## src/rtl/uart_ram_loader.sv

```systemverilog
// uart_ram_loader: UART command bridge that writes and reads byte ranges through RAM port A
module uart_ram_loader #(
   parameter int ADDRESS_BITWIDTH = 10,
   parameter logic [7:0] ACK_BYTE = 8'h4B
) (
   input  logic                        sys_clk,
   input  logic                        sys_rst,
   input  logic [7:0]                  rx_data,
   input  logic                        rx_valid,
   output logic [7:0]                  tx_data,
   output logic                        tx_valid,
   input  logic                        tx_ready,
   output logic [3:0]                  ram_write_enable,
   output logic [ADDRESS_BITWIDTH-1:0] ram_address,
   output logic [31:0]                 ram_data_in,
   input  logic [31:0]                 ram_data_out,
   output logic                        busy,
   output logic                        error
);
   localparam int AW = ADDRESS_BITWIDTH + 2;
   localparam logic [2:0] IDLE  = 3'd0;
   localparam logic [2:0] ADDR  = 3'd1;
   localparam logic [2:0] LEN   = 3'd2;
   localparam logic [2:0] WDATA = 3'd3;
   localparam logic [2:0] ACK   = 3'd4;
   localparam logic [2:0] RADDR = 3'd5;
   localparam logic [2:0] RWAIT = 3'd6;
   localparam logic [2:0] RSEND = 3'd7;

   logic [2:0]    state;
   logic          is_write;
   logic [AW-1:0] addr;
   logic [AW-1:0] addr_next;
   logic [15:0]   count;
   logic [15:0]   len_full;
   logic [1:0]    idx;
   logic [1:0]    lane;

   assign addr_next = addr + AW'(1);
   assign lane      = addr[1:0];
   assign len_full  = {rx_data, count[15:8]};
   assign busy      = state != IDLE;

   // Command parser, RAM port A sequencing and TX byte handshake
   always_ff @(posedge sys_clk) begin
      if (sys_rst) begin
         state            <= IDLE;
         is_write         <= 1'b0;
         addr             <= '0;
         count            <= '0;
         idx              <= '0;
         ram_write_enable <= '0;
         ram_address      <= '0;
         ram_data_in      <= '0;
         tx_data          <= '0;
         tx_valid         <= 1'b0;
         error            <= 1'b0;
      end else begin
         ram_write_enable <= '0;
         error            <= 1'b0;
         case (state)
            IDLE: if (rx_valid) begin
               if (rx_data == 8'h57 || rx_data == 8'h52) begin
                  is_write <= rx_data == 8'h57;
                  idx      <= '0;
                  state    <= ADDR;
               end else begin
                  error <= 1'b1;
               end
            end
            ADDR: if (rx_valid) begin
               for (int i = 0; i < AW; i++)
                  if (idx == 2'(i / 8)) addr[i] <= rx_data[i % 8];
               idx <= idx + 2'd1;
               if (idx == 2'd3) begin
                  idx   <= '0;
                  state <= LEN;
               end
            end
            LEN: if (rx_valid) begin
               count <= len_full;
               idx   <= idx + 2'd1;
               if (idx == 2'd1) begin
                  idx <= '0;
                  if (len_full == 16'd0) begin
                     state <= is_write ? ACK : IDLE;
                  end else if (is_write) begin
                     state <= WDATA;
                  end else begin
                     ram_address <= addr[AW-1:2];
                     state       <= RADDR;
                  end
               end
            end
            WDATA: if (rx_valid) begin
               ram_address      <= addr[AW-1:2];
               ram_data_in      <= {4{rx_data}};
               ram_write_enable <= 4'b0001 << lane;
               addr             <= addr_next;
               count            <= count - 16'd1;
               if (count == 16'd1) state <= ACK;
            end
            ACK: begin
               if (!tx_valid) begin
                  tx_valid <= 1'b1;
                  tx_data  <= ACK_BYTE;
               end else if (tx_ready) begin
                  tx_valid <= 1'b0;
                  state    <= IDLE;
               end
            end
            RADDR: state <= RWAIT;
            RWAIT: begin
               tx_data  <= ram_data_out[8*lane +: 8];
               tx_valid <= 1'b1;
               state    <= RSEND;
            end
            RSEND: if (tx_ready) begin
               tx_valid <= 1'b0;
               addr     <= addr_next;
               count    <= count - 16'd1;
               if (count == 16'd1) begin
                  state <= IDLE;
               end else begin
                  ram_address <= addr_next[AW-1:2];
                  state       <= RADDR;
               end
            end
            default: state <= IDLE;
         endcase
      end
   end
endmodule

```

## config.mk

```make
export PLATFORM = ihp-sg13g2
export DESIGN_NAME = uart_ram_loader
export DESIGN_NICKNAME = d
export VERILOG_FILES = /design/src/rtl/uart_ram_loader.sv
export SDC_FILE = /design/constraint.sdc
export NUM_CORES = 1
export LEC_CHECK = 0
export ABC_AREA = 1
export BUFFER_PORTS_ARGS = -buffer_cell sg13g2_buf_1
export CORE_UTILIZATION = 50
export DETAILED_ROUTE_END_ITERATION = 10
export PLACE_DENSITY = 0.79
export SYNTH_ARGS = -nofsm -noshare
export SYNTH_HDL_FRONTEND = slang
export SYNTH_SLANG_ARGS = --single-unit
```

## constraint.sdc

```tcl
create_clock -name sys_clk -period 1.2 [get_ports sys_clk]
set_input_delay 0.24 -clock sys_clk [delete_from_list [all_inputs] [get_ports sys_clk]]
set_output_delay 0.24 -clock sys_clk [all_outputs]
set_load 0.03 [all_outputs]
```

== Word level (Yosys, flattened, before mapping) ==
Cells that the tools add are included.

* Bits in read-only memories: 0
* Output and inout port bits: 57
* Memories: 0
* Register bits after elaboration: 90
* Latch bits: 0
* RAM bits: 0
* Logic and storage cells: 129
* Bits of input ports: 44

* Bitwise gates (word level): 3
* Multiply operators: 0
* Equality and inequality tests: 29
* Add/subtract/negate cells: 3
* Div/mod/pow operators: 0
* Reductions and logical operators: 22
* Order comparisons: 0
* Shift-type cells: 2
* Muxes and demuxes: 58

{| class="wikitable"
|+ Operator list
! cell !! count
|-
| 10-bit two-way mux || 7
|-
| 16-bit two-way mux || 3
|-
| 16-bit one-hot mux with 3 select lines || 1
|-
| 3-bit two-way mux || 15
|-
| 12-bit two-way mux || 3
|-
| 12-bit one-hot mux with 3 select lines || 1
|-
| 2-bit inequality test (second input constant) || 17
|-
| 32-bit by 6-bit variable part select with 8-bit output || 1
|-
| 10-bit one-hot mux with 3 select lines || 1
|-
| 3-bit one-hot mux with 8 select lines || 1
|-
| 16-bit by 1-bit equality test with 1-bit output (second input constant) || 1
|-
| 8-bit by 7-bit equality test with 1-bit output (second input constant) || 2
|-
| 16-bit logical NOT || 1
|-
| 1-bit two-way mux || 16
|-
| 8-bit one-hot mux with 2 select lines || 1
|-
| 16-bit by 1-bit subtractor with 16-bit output (second input constant) || 1
|-
| 5-bit AND reduction || 3
|-
| 3-bit nonzero test || 5
|-
| 12-bit by 1-bit adder with 12-bit output (second input constant) || 1
|-
| 3-bit equality test (second input constant) || 4
|-
| 2-bit two-way mux || 6
|-
| 11-bit AND reduction || 1
|-
| 8-bit two-way mux || 1
|-
| 8-bit AND reduction || 1
|-
| 17 further kinds || 23
|}

== Logic depth before layout (Yosys ltp) ==
Gate-level depths: netlist of the first run.

* Word-level depth: 5
* Mapped depth: 14
* Mapped depth without buffers: 11

== Worst setup path after synthesis of the first run ==
OpenSTA, ideal clock, no wires.

* Path type: register to register
* Start point: register state[2]
* End point: register state[2]
* Clock period less this slack: 1312 ps
* Buffers on the path: 3
* Required time: 1079 ps
* Library setup time: 121 ps
* Arrival time: 1191 ps
* Path slack: -112 ps
* Stages on the path, launching flop included: 13
* Path through: dfrbpq_1 -> buf_4 -> inv_1 -> buf_4 -> nand2_1 -> inv_1 -> nand2_1 -> nor2_1 -> inv_1 -> nand3_1 -> buf_1 -> a21oi_1 -> nor2b_1

* Word-level cells in the longest chain between the ends: 3
* Elaborated cells between the ends (all ways): 21
* Classes of those cells: 18 x eq/ne; 1 x mux; 2 x reduce/logical

{| class="wikitable"
|+ Ends and longest elaborated chain
! item !! RTL line !! text
|-
| start, declared || 30 || <nowiki>logic [2:0] state;</nowiki>
|-
| start signal, assigned || 86 || <nowiki>state <= is_write ? ACK : IDLE;</nowiki>
|-
| 3-bit by 2-bit equality test with 1-bit output, or another cell as far along || 61 || <nowiki>case (state)</nowiki>
|-
| 2-bit inequality test (no line) || -- ||
|-
| 11-bit AND reduction (no line) || -- ||
|}

Parallel ways exist; a longest one is shown, timed or not.
A chain may end at the register's enable or synchronous reset.

== Worst setup path after layout of the first run ==
* Start point: register count[13]
* End point: register ram_address[4]

* Word-level cells in the longest chain between the ends: 3
* Elaborated cells between the ends (all ways): 5
* Classes of those cells: 3 x eq/ne; 2 x reduce/logical

{| class="wikitable"
|+ Ends and longest elaborated chain
! item !! RTL line !! text
|-
| start, declared || 34 || <nowiki>logic [15:0] count;</nowiki>
|-
| start signal, assigned || 81 || <nowiki>count <= len_full;</nowiki>
|-
| start signal, assigned || 100 || <nowiki>count <= count - 16'd1;</nowiki>
|-
| start signal, assigned || 121 || <nowiki>count <= count - 16'd1;</nowiki>
|-
| 16-bit by 1-bit equality test with 1-bit output / 16-bit logical NOT (equally long branches) || 122, 85 ||
|-
| 2-bit inequality test (no line) || -- ||
|-
| 8-bit AND reduction (no line) (*) || -- ||
|-
| end signal, assigned || 90 || <nowiki>ram_address <= addr[AW-1:2];</nowiki>
|-
| end signal, assigned || 96 || <nowiki>ram_address <= addr[AW-1:2];</nowiki>
|-
| end signal, assigned || 125 || <nowiki>ram_address <= addr_next[AW-1:2];</nowiki>
|-
| end, declared || 14 || <nowiki>output logic [ADDRESS_BITWIDTH-1:0] ram_address,</nowiki>
|}

Every way passes the cells marked *; elsewhere a longest branch is shown, timed or not.

==> flow_metrics.tcl, run 1 <==
set metrics [dict create \
    max_slew.worst_pin.slew_ns 0.290 \
    whs_ns 0.116 \
    grt_pass1_vias 4414 \
    first_iter_violations 520 \
    fin_total_pwr_mw 9.03 \
    rows 31 \
    drt_wl_total_mm 20.7 \
    final_core_util_pct 75.9 \
    syn2layout_area_growth_pct 48.5 \
    hold_buffers 0 \
    crit_type "reg2reg" \
    hold_depth 3 \
    maxCapViolations 0 \
    synth_commonest_cells "81 x a21oi_1, 66 x dfrbpq_1, 63 x o21ai_1, 60 x nor2_1, 52 x inv_1" \
    cp_max_fo 5 \
    overflow 0 \
    p_comb_share_pct 37.1 \
    stdcell_area_mm2 0.0106 \
    multiInputGateArea_mm2 0.00349 \
    fill_cells 579 \
    power.density_mw_per_mm2 856 \
    wl_metal2_mm 11.3 \
    crit_top_cell "nand3_1" \
    ys_seq_elements 66 \
    setup.worst_path.start "count[13]" \
    dieArea_mm2 0.0238 \
    power_frac_clock_pct 19.3 \
    status "finished with violations" \
    peakVddDrop_mv 21.2 \
    p_switching_mw 2.90 \
    layout_setup_ws_ns -0.124 \
    clock_sinks 66 \
    die_w_um 154 \
    min_to "tx_data[1]" \
    synth.most_common_cell "a21oi_1" \
    layout-drive-gt1-share_pct 19.0 \
    n_antenna_cell 0 \
    track_usage_pct 10.8 \
    fin_crit_sh_pct 110 \
    crit_chain "nor2_2 -> nand3_1 -> nor2_2 -> nand3_1 -> nand2b_2 -> nand3_1 -> buf_4 -> inv_8 -> buf_8 -> o21ai_1 -> a21oi_1" \
    endpoint_kind "flip-flop" \
    ctsLongestPathBuffers 2 \
    synth_area_mm2 0.00710 \
    r2r-end "ram_address[4]" \
    yosys.area.top_type "dfrbpq_1" \
    antenna_found_initial 0 \
    clock_latency_ns 0.34 \
    p_leak_nw 289 \
    slew_viol_final 0 \
    numCtsBuffers 17 \
    fin_crit_ns 1.32 \
    reg2reg_depth 11 \
    grt_first_pass_wirelength_mm 29.2 \
    drc 0 \
    grt_setup_unrepaired "true" \
    num-nets-final 880 \
    dr_wl_metal3_mm 7.25 \
    critPathMaxStageDelay_ns 0.19 \
    finalSetupViolCount 26 \
    violations "fanout limit, setup timing" \
    drt_pass1_iterations 5 \
    htreeDepth 4 \
    syn_inst 520 \
    wl_metal4_mm 2.19 \
    port_buffers 100 \
    wl_per_cell_um 24.4 \
    yosys_warnings 1 \
    clk_pin_slew_ns 0.03 \
    vias 4999 \
    ys.flop_type "dfrbpq_1" \
    pin_count 101 \
    netlist-cell-type-count 29 \
    p_int_mw 6.13 \
    syn_avg_cell_area_um2 13.7 \
    cts_tree "done" \
    start_util_pct 51.1 \
    seqCellArea_mm2 0.00325 \
    final_hold_viol_count 0 \
    critPathRequiredTime_ns 1.41 \
    synth_top_area_share_pct 45.5 \
    hold_path.class "in2reg" \
    p_seq_share_pct 43.6 \
    cp.arrival_ns 1.54 \
    min_from "ram_data_out[1]" \
    synth-seq-area-share_pct 45.5 \
    swShare_pct 32.1 \
    dpl.hpwl_mm 14.5 \
    nWellTaps 0 \
    maxSlewHeadroom_pct 88.4 \
    gp_congestion 0.475 \
    routed.top_layer "Metal5" \
    die_h_um 154 \
    drv_fanout 1 \
    synth_area_leaders "dfrbpq_1 46%, a21oi_1 10%, o21ai_1 8.0%" \
    cp-start-kind "flip-flop" \
    coreArea_mm2 0.0139 \
    r2r-start "count[13]" \
    placed_area_mm2 0.00904 \
    dp.cells 770 \
    grt_start_max_net_pins 17 \
    ant_nets 0 \
    stdcell_count 848 \
    vias_per_cell 5.90 \
    fin_skew_ns 0.00699 \
    crit_slowest_cell "dfrbpq_2" \
    root_buffer "buf_4" \
    fmax_mhz 756 \
    worst-r2r-setup-slack_ns -0.12 \
]
==> cell usage in the layout (no fill, tap or decap), drive strengths merged, types with 2 or more instances in the layout <==
cell type    n
dfrbpq      66
xnor2        2
nor2        63
a22oi       15
nor4         7
nand2       42
nor3        14
nand3       14
a21o         9
o21ai       63
nor2b       12
buf        298
a221oi       9
a21oi       81
tiehi       66
nand2b      11
nand4        5
inv         68
==> worst max path at each step <==
stage / end / slack, ns / depth (start not counted)
detailed placement: state[2] / -0.14 / 9
CTS: busy / -0.1 / 8
global route: ram_address[4] / -0.19 / 11
global placement: state[2] / -0.09 / 9
floorplan: ram_address[1] / -0.03 / 14
finish: ram_address[4] / -0.12 / 11
==> power groups by stage <==
stage	registers (mW)	logic, mW	clock network, mW
5_1_grt	3.97	3.62	1.88
3_3_place_gp	3.91	2.36	0
3_5_place_dp	3.93	2.43	0
4_1_cts	3.91	2.72	1.77
6_report	3.94	3.35	1.74
2_1_floorplan	4.13	1.29	0
==> layer usage <==
metal,up-vias,global-route usage [%]
Metal3,361,14.1
Metal2,2257,30.7
Metal1,2377,-
Metal5,-,0
Metal4,4,0.616
==> critical path, delay by kind of cell, from the launching register on <==
| kind | cells | cell delay, ns |
|---|---|---|
| buf+inv | 3 | 0.23 |
| simple gates | 6 | 0.60 |
| flops | 1 | 0.19 |
| compound gates | 2 | 0.18 |
==> layout make-up <==
class / instances / share of cell area, %
Clock inverter: 14 / 0.722
Inverter: 54 / 3.34
Sequential cell: 66 / 30.8
Tie cell: 66 / 4.54
Multi-Input combinational cell: 350 / 33.1
Timing Repair Buffer: 281 / 23.8
Clock buffer: 17 / 3.71
==> stage by stage <==
step,setup WS (ns),setup TNS (ns)
2_1_floorplan,-0.0328,-0.247
3_3_place_gp,-0.0931,-0.800
3_5_place_dp,-0.144,-1.73
4_1_cts,-0.0988,-0.740
5_1_grt,-0.185,-4.17
6_report,-0.124,-1.30
==> cells by family (layout without fill, tap and decap cells) <==
logic type      Yosys count  after routing  share of synthesized area, %
compound gates          177            177                          24.1
simple gates            171            171                          20.1
buf+inv                 103            366                          9.78
flops                    66             66                          45.5
xor+xnor                  2              2                         0.409
other cells               1             66                         0.102
==> state kept, by name, summed over array words and instances (netlist names), 2 cells and up <==
register	flops
addr	12
count	16
idx	2
ram_address	10
ram_data_in	8
ram_write_enable	4
state	3
tx_data	8
==> what timing repair did <==
action / in CTS / in global routing
setup buffers: 17 / 40
resized for setup: 27 / 106
pin swaps: 8 / 36
endpoints found under the setup margin: 52 / 59
endpoints found under the hold margin: 0 / 0
cloned: 0 / 0
(Power assumes the default switching activity.)
==> run 2: changes to the inputs <==
PLACE_DENSITY = 0.82   (was 0.79)
==> flow_metrics.tcl, run 2 (synthesized netlist as in run 1, its figures left out) <==
set metrics [dict create \
    min_from "ram_data_out[16]" \
    p_seq_share_pct 42.8 \
    endpoint_kind "flip-flop" \
    crit_type "reg2reg" \
    maxCapViolations 0 \
    dpl.hpwl_mm 13.9 \
    dp.cells 758 \
    p_switching_mw 2.94 \
    critPathRequiredTime_ns 1.41 \
    ctsLongestPathBuffers 2 \
    clock_latency_ns 0.34 \
    clock_sinks 66 \
    hold_buffers 0 \
    first_iter_violations 399 \
    die_h_um 154 \
    final_hold_viol_count 0 \
    hold_depth 3 \
    r2r-end "state[2]" \
    swShare_pct 32.1 \
    layout_commonest_cell "buf_1" \
    drt_pass1_iterations 5 \
    cp_max_fo 3 \
    final_cell_mix "217 x buf_1, 66 x tiehi, 63 x o21ai_1, 59 x a21oi_1, 58 x dfrbpq_1" \
    crit_chain "nor2_2 -> nand3_1 -> nor2_2 -> nand3_1 -> buf_2 -> nand3_1 -> nand3_1 -> buf_2 -> a21oi_2 -> nor2b_1" \
    n_antenna_cell 0 \
    dieArea_mm2 0.0238 \
    fill_cells 579 \
    crit_slowest_cell "dfrbpq_2" \
    violations "fanout limit, setup timing" \
    status "finished with violations" \
    peakVddDrop_mv 10.5 \
    power.density_mw_per_mm2 874 \
    cp.arrival_ns 1.65 \
    gp_congestion 0.476 \
    largest_register_ffs 16 \
    max_slew.worst_pin.slew_ns 0.248 \
    root_buffer "buf_4" \
    nWellTaps 0 \
    antenna_found_initial 0 \
    grt_setup_unrepaired "true" \
    clk_pin_slew_ns 0.04 \
    stdcell_count 839 \
    slew_viol_final 0 \
    vias 5040 \
    finalSetupViolCount 44 \
    power_frac_clock_pct 18.8 \
    p_int_mw 6.23 \
    maxSlewHeadroom_pct 90.1 \
    largest_registers "count (16), addr (12), ram_address (10)" \
    drc 0 \
    syn2layout_area_growth_pct 47.7 \
    coreArea_mm2 0.0139 \
    fin_crit_ns 1.44 \
    largest-register "count" \
    track_usage_pct 10.5 \
    fin_skew_ns 0.00574 \
    start_util_pct 51.1 \
    grt_first_pass_wirelength_mm 28.6 \
    drt_wl_total_mm 20.6 \
    hold_path.class "in2reg" \
    min_to "tx_data[0]" \
    vias_per_cell 6.01 \
    crit_top_cell "nand3_1" \
    die_w_um 154 \
    htreeDepth 4 \
    num-nets-final 871 \
    p_leak_nw 296 \
    numCtsBuffers 17 \
    overflow 0 \
    ant_nets 0 \
    pin_count 101 \
    fin_crit_sh_pct 120 \
    fmax_mhz 694 \
    port_buffers 100 \
    drv_fanout 1 \
    grt_start_max_net_pins 17 \
    dp_slack_ns -0.116 \
    cts_tree "done" \
    layout_setup_ws_ns -0.240 \
    grt_pass1_vias 4480 \
    p_comb_share_pct 38.4 \
    wl_per_cell_um 24.6 \
    critPathMaxStageDelay_ns 0.20 \
    cp-start-kind "flip-flop" \
    rows 31 \
    layout-drive-gt1-share_pct 19.5 \
    reg2reg_depth 10 \
    r2r-start "count[9]" \
    worst-r2r-setup-slack_ns -0.24 \
]
## run 2: changes by cell type in the layout (fill, tap and decap cells not counted), moves of 3 or more
cell	delta
buf_2	+6
inv_2	-3
a21oi_1	-4
buf_1	-16
nor4_1	+3
a21oi_2	+4
buf_8	+3
nor4_2	-3
inv_4	+4
## run 2: stage by stage
stage	area, um^2	util (%)	setup TNS, ns	total power, mW	hold WS (ns)
3_3_place_gp	8970	64.6	-0.514	6.22	0.296
5_1_grt	10500	75.5	-8.21	9.59	0.0967
6_report	10500	75.5	-4.48	9.17	0.112
4_1_cts	9830	70.8	-1.09	8.45	0.105
2_1_floorplan	7630	-	-0.247	5.42	0.280
3_5_place_dp	8970	64.6	-1.70	6.33	0.305
## run 2: timing repair
action | CTS | global route
cloned | 0 | 0
setup buffers | 21 | 36
endpoints found under the setup margin | 42 | 55
pin swaps | 12 | 29
resized for setup | 50 | 83
## run 2: worst max path at each step
stage	startpoint	to	slack [ns]
floorplan	state[0]	ram_address[1]	-0.03
global placement	count[9]	state[2]	-0.05
detailed placement	state[2]	state[2]	-0.12
CTS	count[13]	ram_address[0]	-0.11
global route	count[9]	state[2]	-0.35
finish	count[9]	state[2]	-0.24
## run 2: final cells by class
type	instances	area, um^2	area share, %
multi-input combinational	350	3460	33.0
inverter	54	343	3.27
clock inverter	14	76.2	0.726
sequential	66	3250	30.9
timing repair buffer	272	2490	23.8
tie	66	479	4.56
clock buffer	17	392	3.73
## run 2: power by group through the flow
stage | Clock [mW] | Sequential, mW | Combinational, mW
after floorplan | 0 | 4.13 | 1.29
after global placement | 0 | 3.90 | 2.32
after detailed placement | 0 | 3.92 | 2.41
after CTS | 1.73 | 3.90 | 2.82
after global routing | 1.84 | 3.96 | 3.80
final | 1.73 | 3.92 | 3.52
## run 2: worst max-delay path: cells and delay by family, from the launching register on
family / cells / cell delay [ns]
AOI/OAI and AO/OA: 1 / 0.06
DFF: 1 / 0.20
buffers and inverters: 2 / 0.27
and+or+nand+nor: 7 / 0.79
## run 2: per-layer routing
layer | vias up | GRT usage, % | routed length, um
Metal3 | 397 | 13.8 | 7110
Metal5 | - | 0 | 44
Metal4 | 20 | 0.654 | 2580
Metal2 | 2261 | 29.3 | 10900
Metal1 | 2362 | - | -
==> run 3: changes to the inputs <==
CORE_UTILIZATION = 55   (was 50)
PLACE_DENSITY = 0.85   (was 0.82)
clock period = 1.4 ns   (was 1.2 ns; I/O delays follow)
==> flow_metrics.tcl, run 3 (synthesized netlist as in run 1, its figures left out) <==
set metrics [dict create \
    seqCellArea_mm2 0.00324 \
    placed_area_mm2 0.00844 \
    cp.arrival_ns 1.55 \
    finalSetupViolCount 0 \
    multiInputGateArea_mm2 0.00324 \
    grt_start_max_net_pins 17 \
    coreArea_mm2 0.0124 \
    largest_register_ffs 16 \
    tns_ns 0 \
    track_usage_pct 10.7 \
    maxSlewHeadroom_pct 86.6 \
    drc 0 \
    p_leak_nw 255 \
    maxCapViolations 0 \
    p_int_mw 4.80 \
    fin_crit_sh_pct 95.8 \
    fmax_mhz 745 \
    cp_max_fo 5 \
    p_seq_share_pct 48.7 \
    peakVddDrop_mv 13.8 \
    grt_first_pass_wirelength_mm 26.8 \
    stdcell_area_mm2 0.00917 \
    n_antenna_cell 0 \
    ctsLongestPathBuffers 2 \
    fin_skew_ns 0.00456 \
    final_cell_mix "157 x buf_1, 81 x a21oi_1, 66 x tiehi, 64 x inv_1, 63 x o21ai_1" \
    wl_per_cell_um 23.6 \
    power_frac_clock_pct 21.3 \
    fin_total_pwr_mw 6.95 \
    swShare_pct 30.9 \
    drt_wl_total_mm 17.5 \
    p_switching_mw 2.14 \
    rows 29 \
    fin_crit_ns 1.34 \
    start_util_pct 57.2 \
    violations "fanout limit" \
    first_iter_violations 449 \
    critPathRequiredTime_ns 1.61 \
    vias 4402 \
    crit_type "reg2reg" \
    die_h_um 149 \
    grt_pass1_vias 4154 \
    p_comb_share_pct 30.0 \
    syn2layout_area_growth_pct 29.1 \
    ant_nets 0 \
    cts_tree "done" \
    status "finished with violations" \
    dieArea_mm2 0.0221 \
    port_buffers 100 \
    cp-start-kind "flip-flop" \
    layout_commonest_cell "buf_1" \
    htreeDepth 4 \
    hold_buffers 0 \
    hold_path.class "in2reg" \
    vias_per_cell 5.92 \
    endpoint_kind "flip-flop" \
    clock_latency_ns 0.33 \
    layout-drive-gt1-share_pct 9.42 \
    largest_registers "count (16), addr (12), ram_address (10)" \
    root_buffer "buf_4" \
    drt_pass1_iterations 5 \
    fill_cells 577 \
    final_hold_viol_count 0 \
    pin_count 101 \
    dpl.hpwl_mm 13.8 \
    die_w_um 149 \
    max_slew.worst_pin.slew_ns 0.335 \
    drv_fanout 1 \
    largest-register "count" \
    slew_viol_final 0 \
    nWellTaps 0 \
    clk_pin_slew_ns 0.03 \
    num-nets-final 775 \
    gp_congestion 0.495 \
    overflow 0 \
    power.density_mw_per_mm2 757 \
    clock_sinks 66 \
    numCtsBuffers 17 \
    antenna_found_initial 0 \
]
==> run 3: layout make-up <==
class,instances,share of cell area (%)
clock inverter,14,0.831
multi-input combinational,350,35.3
timing repair buffer,176,15.7
tie,66,5.22
clock buffer,17,4.27
inverter,54,3.32
sequential,66,35.4
==> run 3: what timing repair did <==
action / in CTS / in global routing
gates resized for setup: 8 / 33
endpoints found under the setup margin: 5 / 39
pin swaps: 1 / 7
setup buffers: 3 / 10
==> run 3: final timing paths <==
| check | startpoint | end | slack [ns] | cells past startpoint |
|---|---|---|---|---|
| max | addr[1] | addr[10] | 0.06 | 9 |
| min reg2reg | tx_data[4] | tx_data[4] | 0.31 | 2 |
| min | sys_rst | count[3] | 0.15 | 2 |
| max reg2reg | addr[1] | addr[10] | 0.06 | 9 |
==> run 3: per-layer routing <==
layer   global-route usage (%)  vias up  wire length, um
Metal1                       -     2164                -
Metal2                    29.0     1977             9480
Metal3                    14.5      261             6470
Metal4                    1.21        0             1570
Metal5                       0        -                0
==> run 3: power groups by stage <==
stage / Clock [mW] / Sequential [mW] / Combinational [mW]
final: 1.48 / 3.38 / 2.08
after global routing: 1.58 / 3.42 / 2.26
after detailed placement: 0 / 3.39 / 1.80
after CTS: 1.49 / 3.37 / 1.91
after floorplan: 0 / 3.54 / 1.08
after global placement: 0 / 3.37 / 1.74
==> run 3: worst max-delay path, stage by stage, from the launching register on <==
cell      delay, ns
dfrbpq_2       0.21
nand2_2        0.08
nor3_2         0.12
nand4_1        0.19
nor3_2         0.17
buf_1          0.12
nand2_1        0.05
nand2b_1       0.06
nand3_1        0.12
a21oi_1        0.08
==> run 3: metrics by stage <==
stage          setup slack, ns  instances  hold slack (ns)  util, %
2_1_floorplan           0.0877        585            0.280        -
3_3_place_gp           0.00535        699            0.294     68.0
3_5_place_dp           -0.0991        699            0.298     68.0
4_1_cts                0.00519        733            0.134     72.2
5_1_grt                -0.0181        743            0.125     73.8
6_report                0.0584        743            0.149     73.8
